`config.mk`:
```
export PLATFORM = ihp-sg13g2
export DESIGN_NAME = period_meter
export DESIGN_NICKNAME = d
export VERILOG_FILES = /design/src/rtl/period_meter_pkg.sv /design/src/rtl/period_meter_edge_sync.sv /design/src/rtl/period_meter.sv
export SDC_FILE = /design/constraint.sdc
export NUM_CORES = 1
export LEC_CHECK = 0
export BUFFER_PORTS_ARGS = -buffer_cell sg13g2_buf_2
export CORE_UTILIZATION = 47
export DETAILED_ROUTE_END_ITERATION = 8
export GPL_TIMING_DRIVEN = 0
export PLACE_DENSITY = 0.7
export SETUP_SLACK_MARGIN = 0.05
export SLEW_MARGIN = 20
export SYNTH_ARGS = -nofsm -noshare
export SYNTH_HDL_FRONTEND = slang
export SYNTH_SLANG_ARGS = --single-unit
```
`constraint.sdc`:
```
create_clock -name clk -period 1.45 [get_ports clk]
set_input_delay 0.29 -clock clk [delete_from_list [all_inputs] [get_ports clk]]
set_output_delay 0.29 -clock clk [all_outputs]
set_load 0.02 [all_outputs]
```
`src/rtl/period_meter_pkg.sv`:
```
// Shared definitions for the period meter: state encoding and default counter width.
package period_meter_pkg;

  localparam int PM_CNT_WIDTH = 16;

  typedef enum logic [1:0] {
    PM_IDLE = 2'd0,
    PM_WAIT = 2'd1,
    PM_MEAS = 2'd2
  } pm_state_e;

endpackage

```
`src/rtl/period_meter_edge_sync.sv`:
```
// Multi-flop synchronizer for a slow asynchronous level, with registered-history edge strobes.
module edge_sync
  import period_meter_pkg::*;
#(
  parameter int SYNC_STAGES = 2
) (
  input  logic clk,
  input  logic rst,
  input  logic d_in,
  output logic level,
  output logic rise,
  output logic fall
);

  logic [SYNC_STAGES-1:0] sync_q;
  logic [SYNC_STAGES-1:0] sync_d;
  logic                   prev_q;
  logic                   prev_d;

  always_comb begin
    sync_d = {sync_q[SYNC_STAGES-2:0], d_in};
    prev_d = sync_q[SYNC_STAGES-1];
  end

  always_ff @(posedge clk) begin
    if (rst) begin
      sync_q <= '0;
      prev_q <= 1'b0;
    end else begin
      sync_q <= sync_d;
      prev_q <= prev_d;
    end
  end

  assign level = sync_q[SYNC_STAGES-1];
  assign rise  = level & ~prev_q;
  assign fall  = ~level & prev_q;

endmodule

```
`src/rtl/period_meter.sv`:
```
// Measures period and high time of a slow square wave in clk cycles, single-shot or continuous,
// with a sticky overflow flag for stalled inputs.
module period_meter
  import period_meter_pkg::*;
#(
  parameter int CNT_WIDTH   = PM_CNT_WIDTH,
  parameter int SYNC_STAGES = 2
) (
  input  logic                 clk,
  input  logic                 rst,
  input  logic                 sig_in,
  input  logic                 start,
  input  logic                 continuous,
  output logic [CNT_WIDTH-1:0] period,
  output logic [CNT_WIDTH-1:0] high_time,
  output logic                 valid,
  output logic                 busy,
  output logic                 overflow
);

  localparam int              WU_W    = $clog2(SYNC_STAGES + 2);
  localparam logic [WU_W-1:0] WU_INIT = WU_W'(SYNC_STAGES + 1);

  pm_state_e            state_q, state_d;
  logic [CNT_WIDTH-1:0] cnt_q, cnt_d;
  logic [CNT_WIDTH-1:0] hcnt_q, hcnt_d;
  logic                 fell_q, fell_d;
  logic [CNT_WIDTH-1:0] period_q, period_d;
  logic [CNT_WIDTH-1:0] high_q, high_d;
  logic                 valid_q, valid_d;
  logic                 ovf_q, ovf_d;
  logic                 busy_q, busy_d;
  logic [WU_W-1:0]      warm_q, warm_d;

  logic s_level;
  logic s_rise;
  logic s_fall;

  edge_sync #(
    .SYNC_STAGES(SYNC_STAGES)
  ) u_edge_sync (
    .clk   (clk),
    .rst   (rst),
    .d_in  (sig_in),
    .level (s_level),
    .rise  (s_rise),
    .fall  (s_fall)
  );

  always_comb begin
    state_d  = state_q;
    cnt_d    = cnt_q;
    hcnt_d   = hcnt_q;
    fell_d   = fell_q;
    period_d = period_q;
    high_d   = high_q;
    valid_d  = 1'b0;
    ovf_d    = ovf_q;

    if (warm_q != '0) begin
      warm_d = warm_q - WU_W'(1);
    end else begin
      warm_d = warm_q;
    end

    case (state_q)
      PM_IDLE: begin
        // Warmup masks edges produced by the synchronizer coming out of reset.
        if (start && (warm_q == '0)) begin
          ovf_d   = 1'b0;
          state_d = PM_WAIT;
        end else begin
          state_d = PM_IDLE;
        end
      end
      PM_WAIT: begin
        if (s_rise) begin
          cnt_d   = CNT_WIDTH'(1);
          hcnt_d  = CNT_WIDTH'(1);
          fell_d  = 1'b0;
          state_d = PM_MEAS;
        end else begin
          state_d = PM_WAIT;
        end
      end
      PM_MEAS: begin
        if (s_rise) begin
          period_d = cnt_q;
          high_d   = hcnt_q;
          valid_d  = 1'b1;
          if (continuous) begin
            cnt_d  = CNT_WIDTH'(1);
            hcnt_d = CNT_WIDTH'(1);
            fell_d = 1'b0;
          end else begin
            state_d = PM_IDLE;
          end
        end else if (&cnt_q) begin
          ovf_d   = 1'b1;
          state_d = PM_IDLE;
        end else begin
          cnt_d = cnt_q + CNT_WIDTH'(1);
          if (s_fall) begin
            fell_d = 1'b1;
          end else if (!fell_q && s_level) begin
            hcnt_d = hcnt_q + CNT_WIDTH'(1);
          end else begin
            hcnt_d = hcnt_q;
          end
        end
      end
      default: begin
        state_d = PM_IDLE;
      end
    endcase

    busy_d = (warm_d != '0) || (state_d != PM_IDLE);
  end

  always_ff @(posedge clk) begin
    if (rst) begin
      state_q  <= PM_IDLE;
      cnt_q    <= '0;
      hcnt_q   <= '0;
      fell_q   <= 1'b0;
      period_q <= '0;
      high_q   <= '0;
      valid_q  <= 1'b0;
      ovf_q    <= 1'b0;
      busy_q   <= 1'b1;
      warm_q   <= WU_INIT;
    end else begin
      state_q  <= state_d;
      cnt_q    <= cnt_d;
      hcnt_q   <= hcnt_d;
      fell_q   <= fell_d;
      period_q <= period_d;
      high_q   <= high_d;
      valid_q  <= valid_d;
      ovf_q    <= ovf_d;
      busy_q   <= busy_d;
      warm_q   <= warm_d;
    end
  end

  assign period    = period_q;
  assign high_time = high_q;
  assign valid     = valid_q;
  assign busy      = busy_q;
  assign overflow  = ovf_q;

endmodule

```
==> results.md, run 1 <==
- All-Layer GR Usage: 7.60%
- Main flop type after synthesis: dfrbpq_1
- Max Cap Violations: 0
- Worst hold slack: between 100 and 150 ps
- Fin crit period: between 1000 and 1500 ps
- Max-fanout violation count: 1
- H-tree levels: 4
- Syn Area/Cell: 16.5 um^2
- Startpoint Class: flop
- Hold Path Sink: u_edge_sync.sync_q[0]
- Utilization after layout: 60.3%
- CP Max Fanout: 8
- Setup TNS: 0 ps
- Peak Freq: 710 MHz
- Count leader, synth: nand2_1
- Tap cell count: 0
- Data required, critical path: ~1700 ps
- Mapped Cells: 400
- DRT Pass-1 Iters: 5
- Vias per cell: 5.71
- Inserted Clock Buffers: 17
- Capturing point of the worst reg2reg path: cnt_q[5]
- Top cells by count, synth: 85 x nand2_1, 75 x dfrbpq_1, 52 x a21oi_1
- Cell Chain, Critical Path: nor2b_2 -> nand2_1 -> buf_1 -> nor3_1 -> nand4_1 -> o21ai_1
- Die Width: around 150 um
- Initial antenna violation count: 0
- Metal4 WL: roughly 590 um
- Die Y: 154 um
- Top cell type's share of synthesized area: 55.5%
- Core area: about 14000 um^2
- Pre-CTS setup slack: -322 ps
- Post-synth cell types: 30
- Clock tree buffer depth: 2
- Area Overhead vs Synth: 26.0%
- Share of cells above drive strength 1: 15.2%
- Die area: ~24000 um^2
- Root Buffer: buf_4
- 1st-iter DRT viols: ~170
- Rows: 31
- Drt total wl: 12700 um
- R2R cell count: 6
- Cell Area, Synth: between 6000 and 7000 um^2
- Ant diodes: 0
- Reg2reg start: state_q[1]
- Worst hold path depth: 2
- Final ANT Viol Nets: 0
- Metal2 WL: around 6300 um
- Failing checks: max-fanout violations
- Worst-skew pair later-pin latency: between 300 and 400 ps
- Starting Density: about 48%
- DR WL/cell: between 20 and 25 um
- RSZ-0062 raised after global routing: true
- DP Wirelength: ~9500 um
- Worst Hold Launch: sig_in
- Placer's final routability congestion estimate: ~0.46
- Routed length on Metal3: between 5000 and 6000 um
- Syn. warnings: 1
- Peak VDD IR: between 10 and 15 mV
- # clock sinks: 75
- Worst-Margin Slew: just over 300 ps
- Vias: around 3300
- PwrDens: ~510 nW/um^2
- CTS clk-pin slew, worst paths: ~30 ps
- Crit end category: flop
- Leak: around 380 nW
- Top delay family on crit path: simple AND/OR/NAND/NOR gates
- Kind of critical path: flop to flop
- Post-Layout Cell Count: 574
- Layout Skew: 5.36 ps
- IO buf count: 38
- R2R Setup Slk: between 40 and 50 ps
- Placed insts: about 530
- Nets: roughly 580
- Sequential-to-total area share from yosys stat: a little under three fifths
- Final setup viols: 0
- Count of final hold-check violations: 0
- Top cells by area, synth: dfrbpq_1 56%, nand2_1 9.3%, a21oi_1 7.1%, o21ai_1 6.0%, nor2_1 2.9%
- Arrival time at the worst endpoint: between 1500 and 2000 ps
- Status: finished, violations left
- GR Overflow Total: 0
- Slowest-stage cell, CP: nor3_1
- Seq cells post-synth: 75
- HP Class: input port to flop
- FILL cells: 759
- Largest net degree at the start of global routing: 17
- WP buf/inv: 1
- Period utilization: about 97%
- Vias in the first global route: between 3000 and 4000
- Slew Viols, Final: 0
- Post-route setup slack: between 40 and 50 ps
- Slew headroom: between 80% and 90%
- Global-route wire length before repair: roughly 20000 um
- Yosys top cell by area: dfrbpq_1
- # IOs: 40
- Max incr delay on CP: between 300 and 400 ps
- Residual DRC: 0
- CTS tree: done
cells in the final DEF, fill, tap and decap left out, drive strengths merged, types with 3 or more instances in the layout:
cell type	count
nor2b	6
buf	117
nand4	11
nand2b	7
nand3	13
nand3b	8
nor3	6
o21ai	44
dfrbpq	75
and3	4
nor2	27
a221oi	3
nor4	5
a21oi	52
mux2	3
and4	8
inv	17
tiehi	75
nand2	85
worst register-to-register path: stages, from the launching register on:
cell,delay [ps]
dfrbpq_1,220
nor2b_2,180
nand2_1,140
buf_1,200
nor3_1,310
nand4_1,180
o21ai_1,60
worst max path at each step:
stage               start          to  slack, ps  cells past startpoint
2_1_floorplan    cnt_q[2]  hcnt_q[12]        270                      7
3_3_place_gp          rst   hcnt_q[5]         20                      7
3_5_place_dp     cnt_q[0]   hcnt_q[7]       -320                     10
4_1_cts          cnt_q[0]    cnt_q[9]         30                     10
5_1_grt          cnt_q[8]    cnt_q[9]        -60                     10
6_report       state_q[1]    cnt_q[5]         40                      6
flip-flops by register name, indices dropped and copies added, names as in the netlist:
| signal | cells |
|---|---|
| period | 16 |
| u_edge_sync.prev_q | 1 |
| warm_q | 2 |
| valid | 1 |
| state_q | 2 |
| hcnt_q | 16 |
| overflow | 1 |
| fell_q | 1 |
| cnt_q | 16 |
| busy | 1 |
| u_edge_sync.sync_q | 2 |
| high_time | 16 |
repair_timing:
action,4_1_cts,5_1_grt
setup endpoints to repair,31,37
resized for setup,21,12
hold buffers,0,0
pin swaps,12,12
setup buffers,12,8
power by group:
| part | internal [mW] | switching (mW) |
|---|---|---|
| Sequential | 2.80 | 0.00497 |
| Clock | 0.841 | 0.544 |
| Combinational | 0.0330 | 0.0657 |
| Total | 3.68 | 0.615 |
through the flow:
stage,instance area [um^2],power [mW]
after floorplan,7160,2.89
after global placement,7500,2.91
final,8340,4.29
after detailed placement,7650,2.92
after global routing,8340,4.42
after CTS,8280,4.33
logic make-up (layout without fill, tap and decap cells):
kind of cell    after synthesis  in the layout  share of synthesized area (%)
other cells                   1             75                          0.110
buf+inv                      34            134                           4.44
mux                           3              3                          0.822
xor+xnor                      3              3                          0.658
flops                        75             75                           55.5
compound gates              100            100                           14.0
simple gates                184            184                           24.5
layer usage:
layer   vias up  track usage [%]  share of wire [%]
Metal1     1710                -                  -
Metal2     1424             19.0                 50
Metal3      132             12.1                 45
Metal4       10            0.117                4.7
Metal5        -                0               0.34
final cells by class:
cell class / instances / area (um^2) / share of cell area, %
plain buffers: 22 / 232 / 2.79
clock buffers: 17 / 392 / 4.70
clock inverters: 5 / 27.2 / 0.326
inverters: 12 / 65.3 / 0.783
multi-input cells: 290 / 2660 / 31.9
flip-flops and latches: 75 / 3690 / 44.2
tie cells: 75 / 544 / 6.53
repair buffers: 78 / 729 / 8.75
Power figures use the tool's default switching activity.
==> inputs of run 2 (changes only) <==
--- a/config.mk
+++ b/config.mk
@@ -14,4 +14,5 @@
 export SLEW_MARGIN = 20
 export SYNTH_ARGS = -nofsm -noshare
 export SYNTH_HDL_FRONTEND = slang
+export SYNTH_HIERARCHICAL = 1
 export SYNTH_SLANG_ARGS = --single-unit
==> run 2 against run 1 <==
The flow still finishes with violations (max-fanout violations). Maximum frequency up 3.5%. Synthesized cell count up 5.0%. Die area up 2.9%. Register-to-register slack better by 50 ps. Largest cell class unchanged.
==> results.md, run 2 <==
- Top cell type's share of synthesized area: between 50 and 60%
- Slowest-stage cell, CP: dfrbpq_1
- Seq cells post-synth: 75
- Period utilization: between 90% and 100%
- Ant diodes: 0
- Leak: around 370 nW
- Share of cells above drive strength 1: between 10% and 20%
- Startpoint Class: flop
- Max Cap Violations: 0
- Arrival time at the worst endpoint: ~1500 ps
- IO buf count: 39
- HP Class: input port to flop
- Area Overhead vs Synth: 27.4%
- Count leader, synth: nand2_1
- Main flop type after synthesis: dfrbpq_1
- DRT Pass-1 Iters: 4
- Clock power share: between 30% and 40%
- Comb power frac: 2.3%
- Leading cell type in the layout, fill and taps excluded: nand2_1
- Worst hold slack: roughly 110 ps
- Rows: 31
- Residual DRC: 0
- Worst-skew pair later-pin latency: about 330 ps
- Data required, critical path: about 1600 ps
- 1st-iter DRT viols: approximately 240
- Top cells by area, synth: dfrbpq_1 53%, nand2_1 8.8%, a21oi_1 6.1%, o21ai_1 3.2%, nand3_1 2.6%
- Placer's final routability congestion estimate: ~0.48
- Die Y: about 160 um
- Root Buffer: buf_4
- Register share of total power: around two thirds
- FILL cells: 770
- Nets: between 600 and 700
- Vias per cell: about 5.7
- CP Max Fanout: 8
- Count of final hold-check violations: 0
- Fin crit period: about 1400 ps
- Crit end category: flop
- Global-route wire length before repair: between 20000 and 25000 um
- Post-synth cell types: 32
- NetSw: roughly 630 uW
- Status: finished, violations left
- Final setup viols: 0
- Drt total wl: roughly 13000 um
- Inserted Clock Buffers: 17
- Worst-Margin Slew: about 280 ps
- Die area: 24300 um^2
- Largest net degree at the start of global routing: 17
- DP Wirelength: 10000 um
- CTS Hold Buffers Added: 0
- Switching Fraction: between 10 and 15%
- Mapped Cells: between 400 and 500
- Syn Area/Cell: about 16 um^2
- PwrDens: 491 nW/um^2
- Failing checks: max-fanout violations
- Layout Skew: roughly 4.6 ps
- CTS clk-pin slew, worst paths: roughly 30 ps
- Pre-CTS setup slack: -178 ps
- Total chip power: 4.30 mW
- Clock tree buffer depth: 2
- Top cells by count, synth: 83 x nand2_1, 75 x dfrbpq_1, 46 x a21oi_1
- Die Width: between 150 and 200 um
- Cell Chain, Critical Path: and4_1 -> nand4_1 -> buf_2 -> buf_8 -> buf_16 -> o21ai_1 -> buf_2 -> nand4_1
- CTS tree: done
- Slew headroom: just under 90%
- Peak VDD IR: between 10 and 15 mV
- Post-route setup slack: a little under 90 ps
- Cell Area, Synth: a little under 7000 um^2
- Cell-internal power: between 3 and 4 mW
- Final ANT Viol Nets: 0
- Sequential-to-total area share from yosys stat: a little over half
- Peak Freq: about 730 MHz
- RSZ-0062 raised after global routing: true
- Yosys top cell by area: dfrbpq_1
- Vias: roughly 3400
- Syn. warnings: 4
- Tap cell count: 0
- All-Layer GR Usage: approximately 7.7%
- Commonest non-fill, non-tap cells in the layout: 81 x nand2_1, 75 x tiehi, 68 x dfrbpq_1, 53 x buf_2, 51 x buf_1
- # IOs: 40
- DR WL/cell: 21.9 um
- Slew Viols, Final: 0
- Initial antenna violation count: 0
- Kind of critical path: flop to flop
- Max-fanout violation count: 1
- Core area: about 14000 um^2
- GR Overflow Total: 0
- Starting Density: approximately half
- H-tree levels: 4
- # clock sinks: 75
- Max incr delay on CP: about 250 ps
- Vias in the first global route: roughly 3400
- Utilization after layout: roughly three fifths
- R2R Setup Slk: 90 ps
[run 2: cell types whose count changed after synthesis, moves of 5 or more]
cell      delta
nand3_1      +7
a22oi_1      +6
o21ai_1     -20
nand3b_1     -5
a21o_1       +9
a21oi_1      -6
nor3_1       +6
and2_1       +6
[run 2: cell families (layout without fill, tap and decap cells)]
| group | after synthesis | after routing | synth area share, % |
|---|---|---|---|
| DFF | 75 | 75 | 53.5 |
| xor gates and xnor gates | 1 | 1 | 0.211 |
| and+or+nand+nor | 207 | 207 | 27.3 |
| other | 2 | 75 | 0.211 |
| muxes | 5 | 5 | 1.32 |
| buffers and inverters | 39 | 153 | 4.36 |
| AOI/OAI and AO/OA | 91 | 91 | 13.1 |
[run 2: metrics by stage]
stage	instances	TNS [ps]	area [um^2]
after floorplan	493	0	7400
after global placement	532	0	7750
after detailed placement	553	-2610	7910
after CTS	584	0	8430
after global routing	607	0	8750
final	607	0	8750
[run 2: worst max-delay path, delay by kind of cell (launching register included)]
kind | cells | cell delay, ps
buf+inv | 4 | 410
compound gates | 1 | 110
simple gates | 3 | 440
flops | 1 | 250
[run 2: power groups by stage]
| stage | registers [mW] | clock network [mW] | logic [mW] |
|---|---|---|---|
| CTS | 2.81 | 1.43 | 0.0864 |
| floorplan | 2.84 | 0 | 0.0555 |
| global route | 2.81 | 1.51 | 0.110 |
| finish | 2.81 | 1.39 | 0.0970 |
| detailed placement | 2.84 | 0 | 0.0833 |
| global placement | 2.84 | 0 | 0.0767 |
[run 2: worst paths after layout]
path                    startpoint                    end  cells after the start
min                         sig_in  u_edge_sync/sync_q[0]                      2
min reg2reg  u_edge_sync/sync_q[0]  u_edge_sync/sync_q[1]                      1
max reg2reg               cnt_q[9]                   busy                      8
max                       cnt_q[9]                   busy                      8
[run 2: cell type report]
cell class	instances	area, um^2	share of cell area [%]
Multi-Input combinational cell	304	2920	33.3
Buffer	22	218	2.49
Clock inverter	5	27.2	0.311
Inverter	16	87.1	0.995
Timing Repair Buffer	93	882	10.1
Tie cell	75	544	6.22
Sequential cell	75	3690	42.1
Clock buffer	17	392	4.48
[run 2: timing repair]
| item | CTS | global route |
|---|---|---|
| setup endpoints to repair | 53 | 53 |
| pin swaps | 8 | 13 |
| resized for setup | 14 | 29 |
| setup buffers | 10 | 23 |
[run 2: routing by layer]
metal / wire length, um / GRT usage (%) / vias up / share of wire [%]
Metal5: 12 / 0 / - / 0.090
Metal4: 519 / 0.0564 / 3 / 3.9
Metal3: 5710 / 12.2 / 95 / 43
Metal2: 7040 / 19.4 / 1523 / 53
Metal1: - / - / 1825 / -
==> inputs of run 3 (changes only) <==
--- a/config.mk
+++ b/config.mk
@@ -6,10 +6,10 @@
 export NUM_CORES = 1
 export LEC_CHECK = 0
 export BUFFER_PORTS_ARGS = -buffer_cell sg13g2_buf_2
-export CORE_UTILIZATION = 47
+export CORE_UTILIZATION = 55
 export DETAILED_ROUTE_END_ITERATION = 8
 export GPL_TIMING_DRIVEN = 0
-export PLACE_DENSITY = 0.7
+export PLACE_DENSITY = 0.79
 export SETUP_SLACK_MARGIN = 0.05
 export SLEW_MARGIN = 20
 export SYNTH_ARGS = -nofsm -noshare
==> run 3 against run 2 <==
The flow still finishes with violations (max-fanout violations). Sequential power about the same. Sequential share of layout area down 0.063 points. First-iteration DRC count shrank 4.2%. Non-clock buffer count fell by 2. Power fell by 0.35%. Combinational power up 1%. Wire length is 4.9% higher. Global-route usage is 1.2 points higher. Final cell count decreased by 0.33%.
==> results.md, run 3 (synthesized netlist as in run 2, its figures left out) <==
- Leading cell type in the layout, fill and taps excluded: nand2_1
- Initial antenna violation count: 0
- Vias in the first global route: 3476
- Die Y: approximately 150 um
- CP Max Fanout: 6
- Post-Layout Cell Count: between 600 and 700
- Utilization after layout: 71.9%
- # clock sinks: 75
- # IOs: 40
- NetSw: around 610 uW
- Max-fanout violation count: 1
- Most common cell on crit path: nand4_1
- Worst setup path start: cnt_q[2]
- Worst-Margin Slew: 255 ps
- DRT Pass-1 Iters: 5
- Final setup viols: 0
- Status: finished, violations left
- Fin crit period: approximately 1400 ps
- Root Buffer: buf_4
- 1st-iter DRT viols: approximately 230
- DR WL/cell: between 20 and 25 um
- Core area: between 10000 and 15000 um^2
- Max Cap Violations: 0
- Largest net degree at the start of global routing: 17
- CTS Hold Buffers Added: 0
- H-tree levels: 4
- Placed insts: roughly 550
- Slew Viols, Final: 0
- WP buf/inv: 2
- Switching Fraction: between 10 and 15%
- Crit end category: flop
- Peak Freq: ~730 MHz
- Ant diodes: 0
- Nets: between 600 and 700
- Drt total wl: about 14000 um
- Peak VDD IR: 6.76 mV
- Inserted Clock Buffers: 17
- Top delay family on crit path: simple AND/OR/NAND/NOR gates
- Leak: ~260 nW
- Cell Chain, Critical Path: and4_1 -> nand4_1 -> buf_4 -> buf_16 -> o21ai_1 -> nand4_1
- Reg2reg start: cnt_q[2]
- PwrDens: approximately 490 nW/um^2
- Max incr delay on CP: 260 ps
- Arrival time at the worst endpoint: 1550 ps
- Pre-CTS setup slack: -211 ps
- Residual DRC: 0
- Slew headroom: roughly nine tenths
- Cell-internal power: 3.67 mW
- Comb power frac: 2.3%
- Final ANT Viol Nets: 0
- Die Width: roughly 150 um
- Clock power share: between 30% and 40%
- Startpoint Class: flop
- RSZ-0062 raised after global routing: true
- GR Overflow Total: 0
- Vias per cell: 5.87
- Layout Skew: around 6.3 ps
- Tap cell count: 0
- Register share of total power: about 66%
- Die area: 21500 um^2
- Global-route wire length before repair: ~22000 um
- Clock tree buffer depth: 2
- Commonest non-fill, non-tap cells in the layout: 79 x nand2_1, 75 x tiehi, 66 x dfrbpq_1, 50 x buf_2, 49 x buf_1
- DP Wirelength: between 10000 and 15000 um
- CTS clk-pin slew, worst paths: around 30 ps
- Kind of critical path: flop to flop
- FILL cells: around 590
- IO buf count: 39
- Failing checks: max-fanout violations
- Share of cells above drive strength 1: approximately 18%
- Vias: around 3500
- Period utilization: ~94%
- Data required, critical path: between 1500 and 2000 ps
- Worst-skew pair later-pin latency: 330 ps
- Starting Density: a little under three fifths
- Worst hold slack: 108 ps
- CTS tree: done
- HP Class: input port to flop
- Post-route setup slack: approximately 86 ps
- Count of final hold-check violations: 0
- Slowest-stage cell, CP: dfrbpq_1
- Area Overhead vs Synth: 27.7%
- All-Layer GR Usage: under 10%
- Placer's final routability congestion estimate: 0.464
- Rows: 29
- Worst Hold Launch: sig_in
run 3: cell types whose count changed in the layout (fill, tap and decap cells not counted), sizes merged:
cell | before | now
buf | 132 | 130
run 3: cell type report:
| type | count | area (um^2) | area share [%] |
|---|---|---|---|
| multi-input combinational | 304 | 2930 | 33.4 |
| sequential | 75 | 3690 | 42.1 |
| inverter | 16 | 87.1 | 0.993 |
| buffer | 22 | 216 | 2.46 |
| timing repair buffer | 91 | 885 | 10.1 |
| clock buffer | 17 | 392 | 4.47 |
| tie | 75 | 544 | 6.20 |
| clock inverter | 5 | 27.2 | 0.310 |
run 3: timing repair:
action	CTS	global route
setup buffers	8	24
pin swaps	3	16
endpoints found under the setup margin	54	61
resized for setup	20	29
gates cloned	0	0
run 3: worst register-to-register path: cells and delay by family (launching register included):
kind	cells	stage delay [ps]
compound gates	1	170
buf+inv	2	220
flops	1	260
simple gates	3	560
run 3: final timing paths:
kind,endpoint,slack (ps),cells after the start
worst min-delay path,u_edge_sync/sync_q[0],110,2
worst min register to register,u_edge_sync/sync_q[1],260,1
worst max register to register,busy,90,6
worst max-delay path,busy,90,6
run 3: power by group through the flow:
stage | Combinational [mW] | Clock (mW) | Sequential (mW)
6_report | 0.0982 | 1.38 | 2.81
3_3_place_gp | 0.0763 | 0 | 2.84
2_1_floorplan | 0.0555 | 0 | 2.84
3_5_place_dp | 0.0839 | 0 | 2.84
5_1_grt | 0.111 | 1.49 | 2.81
4_1_cts | 0.0880 | 1.41 | 2.81
run 3: layer usage:
metal	vias up	GRT usage [%]	wire (um)
Metal5	-	0	26
Metal1	1823	-	-
Metal2	1556	23.7	7260
Metal4	2	0.236	1020
Metal3	168	13.1	5620
run 3: through the flow:
step                      total power [mW]  setup TNS (ps)  instance area, um^2
final                                 4.29               0                 8770
after global routing                  4.41               0                 8770
after CTS                             4.30               0                 8430
after detailed placement              2.92           -3320                 7910
after global placement                2.91           -51.2                 7750
after floorplan                       2.89               0                 7400
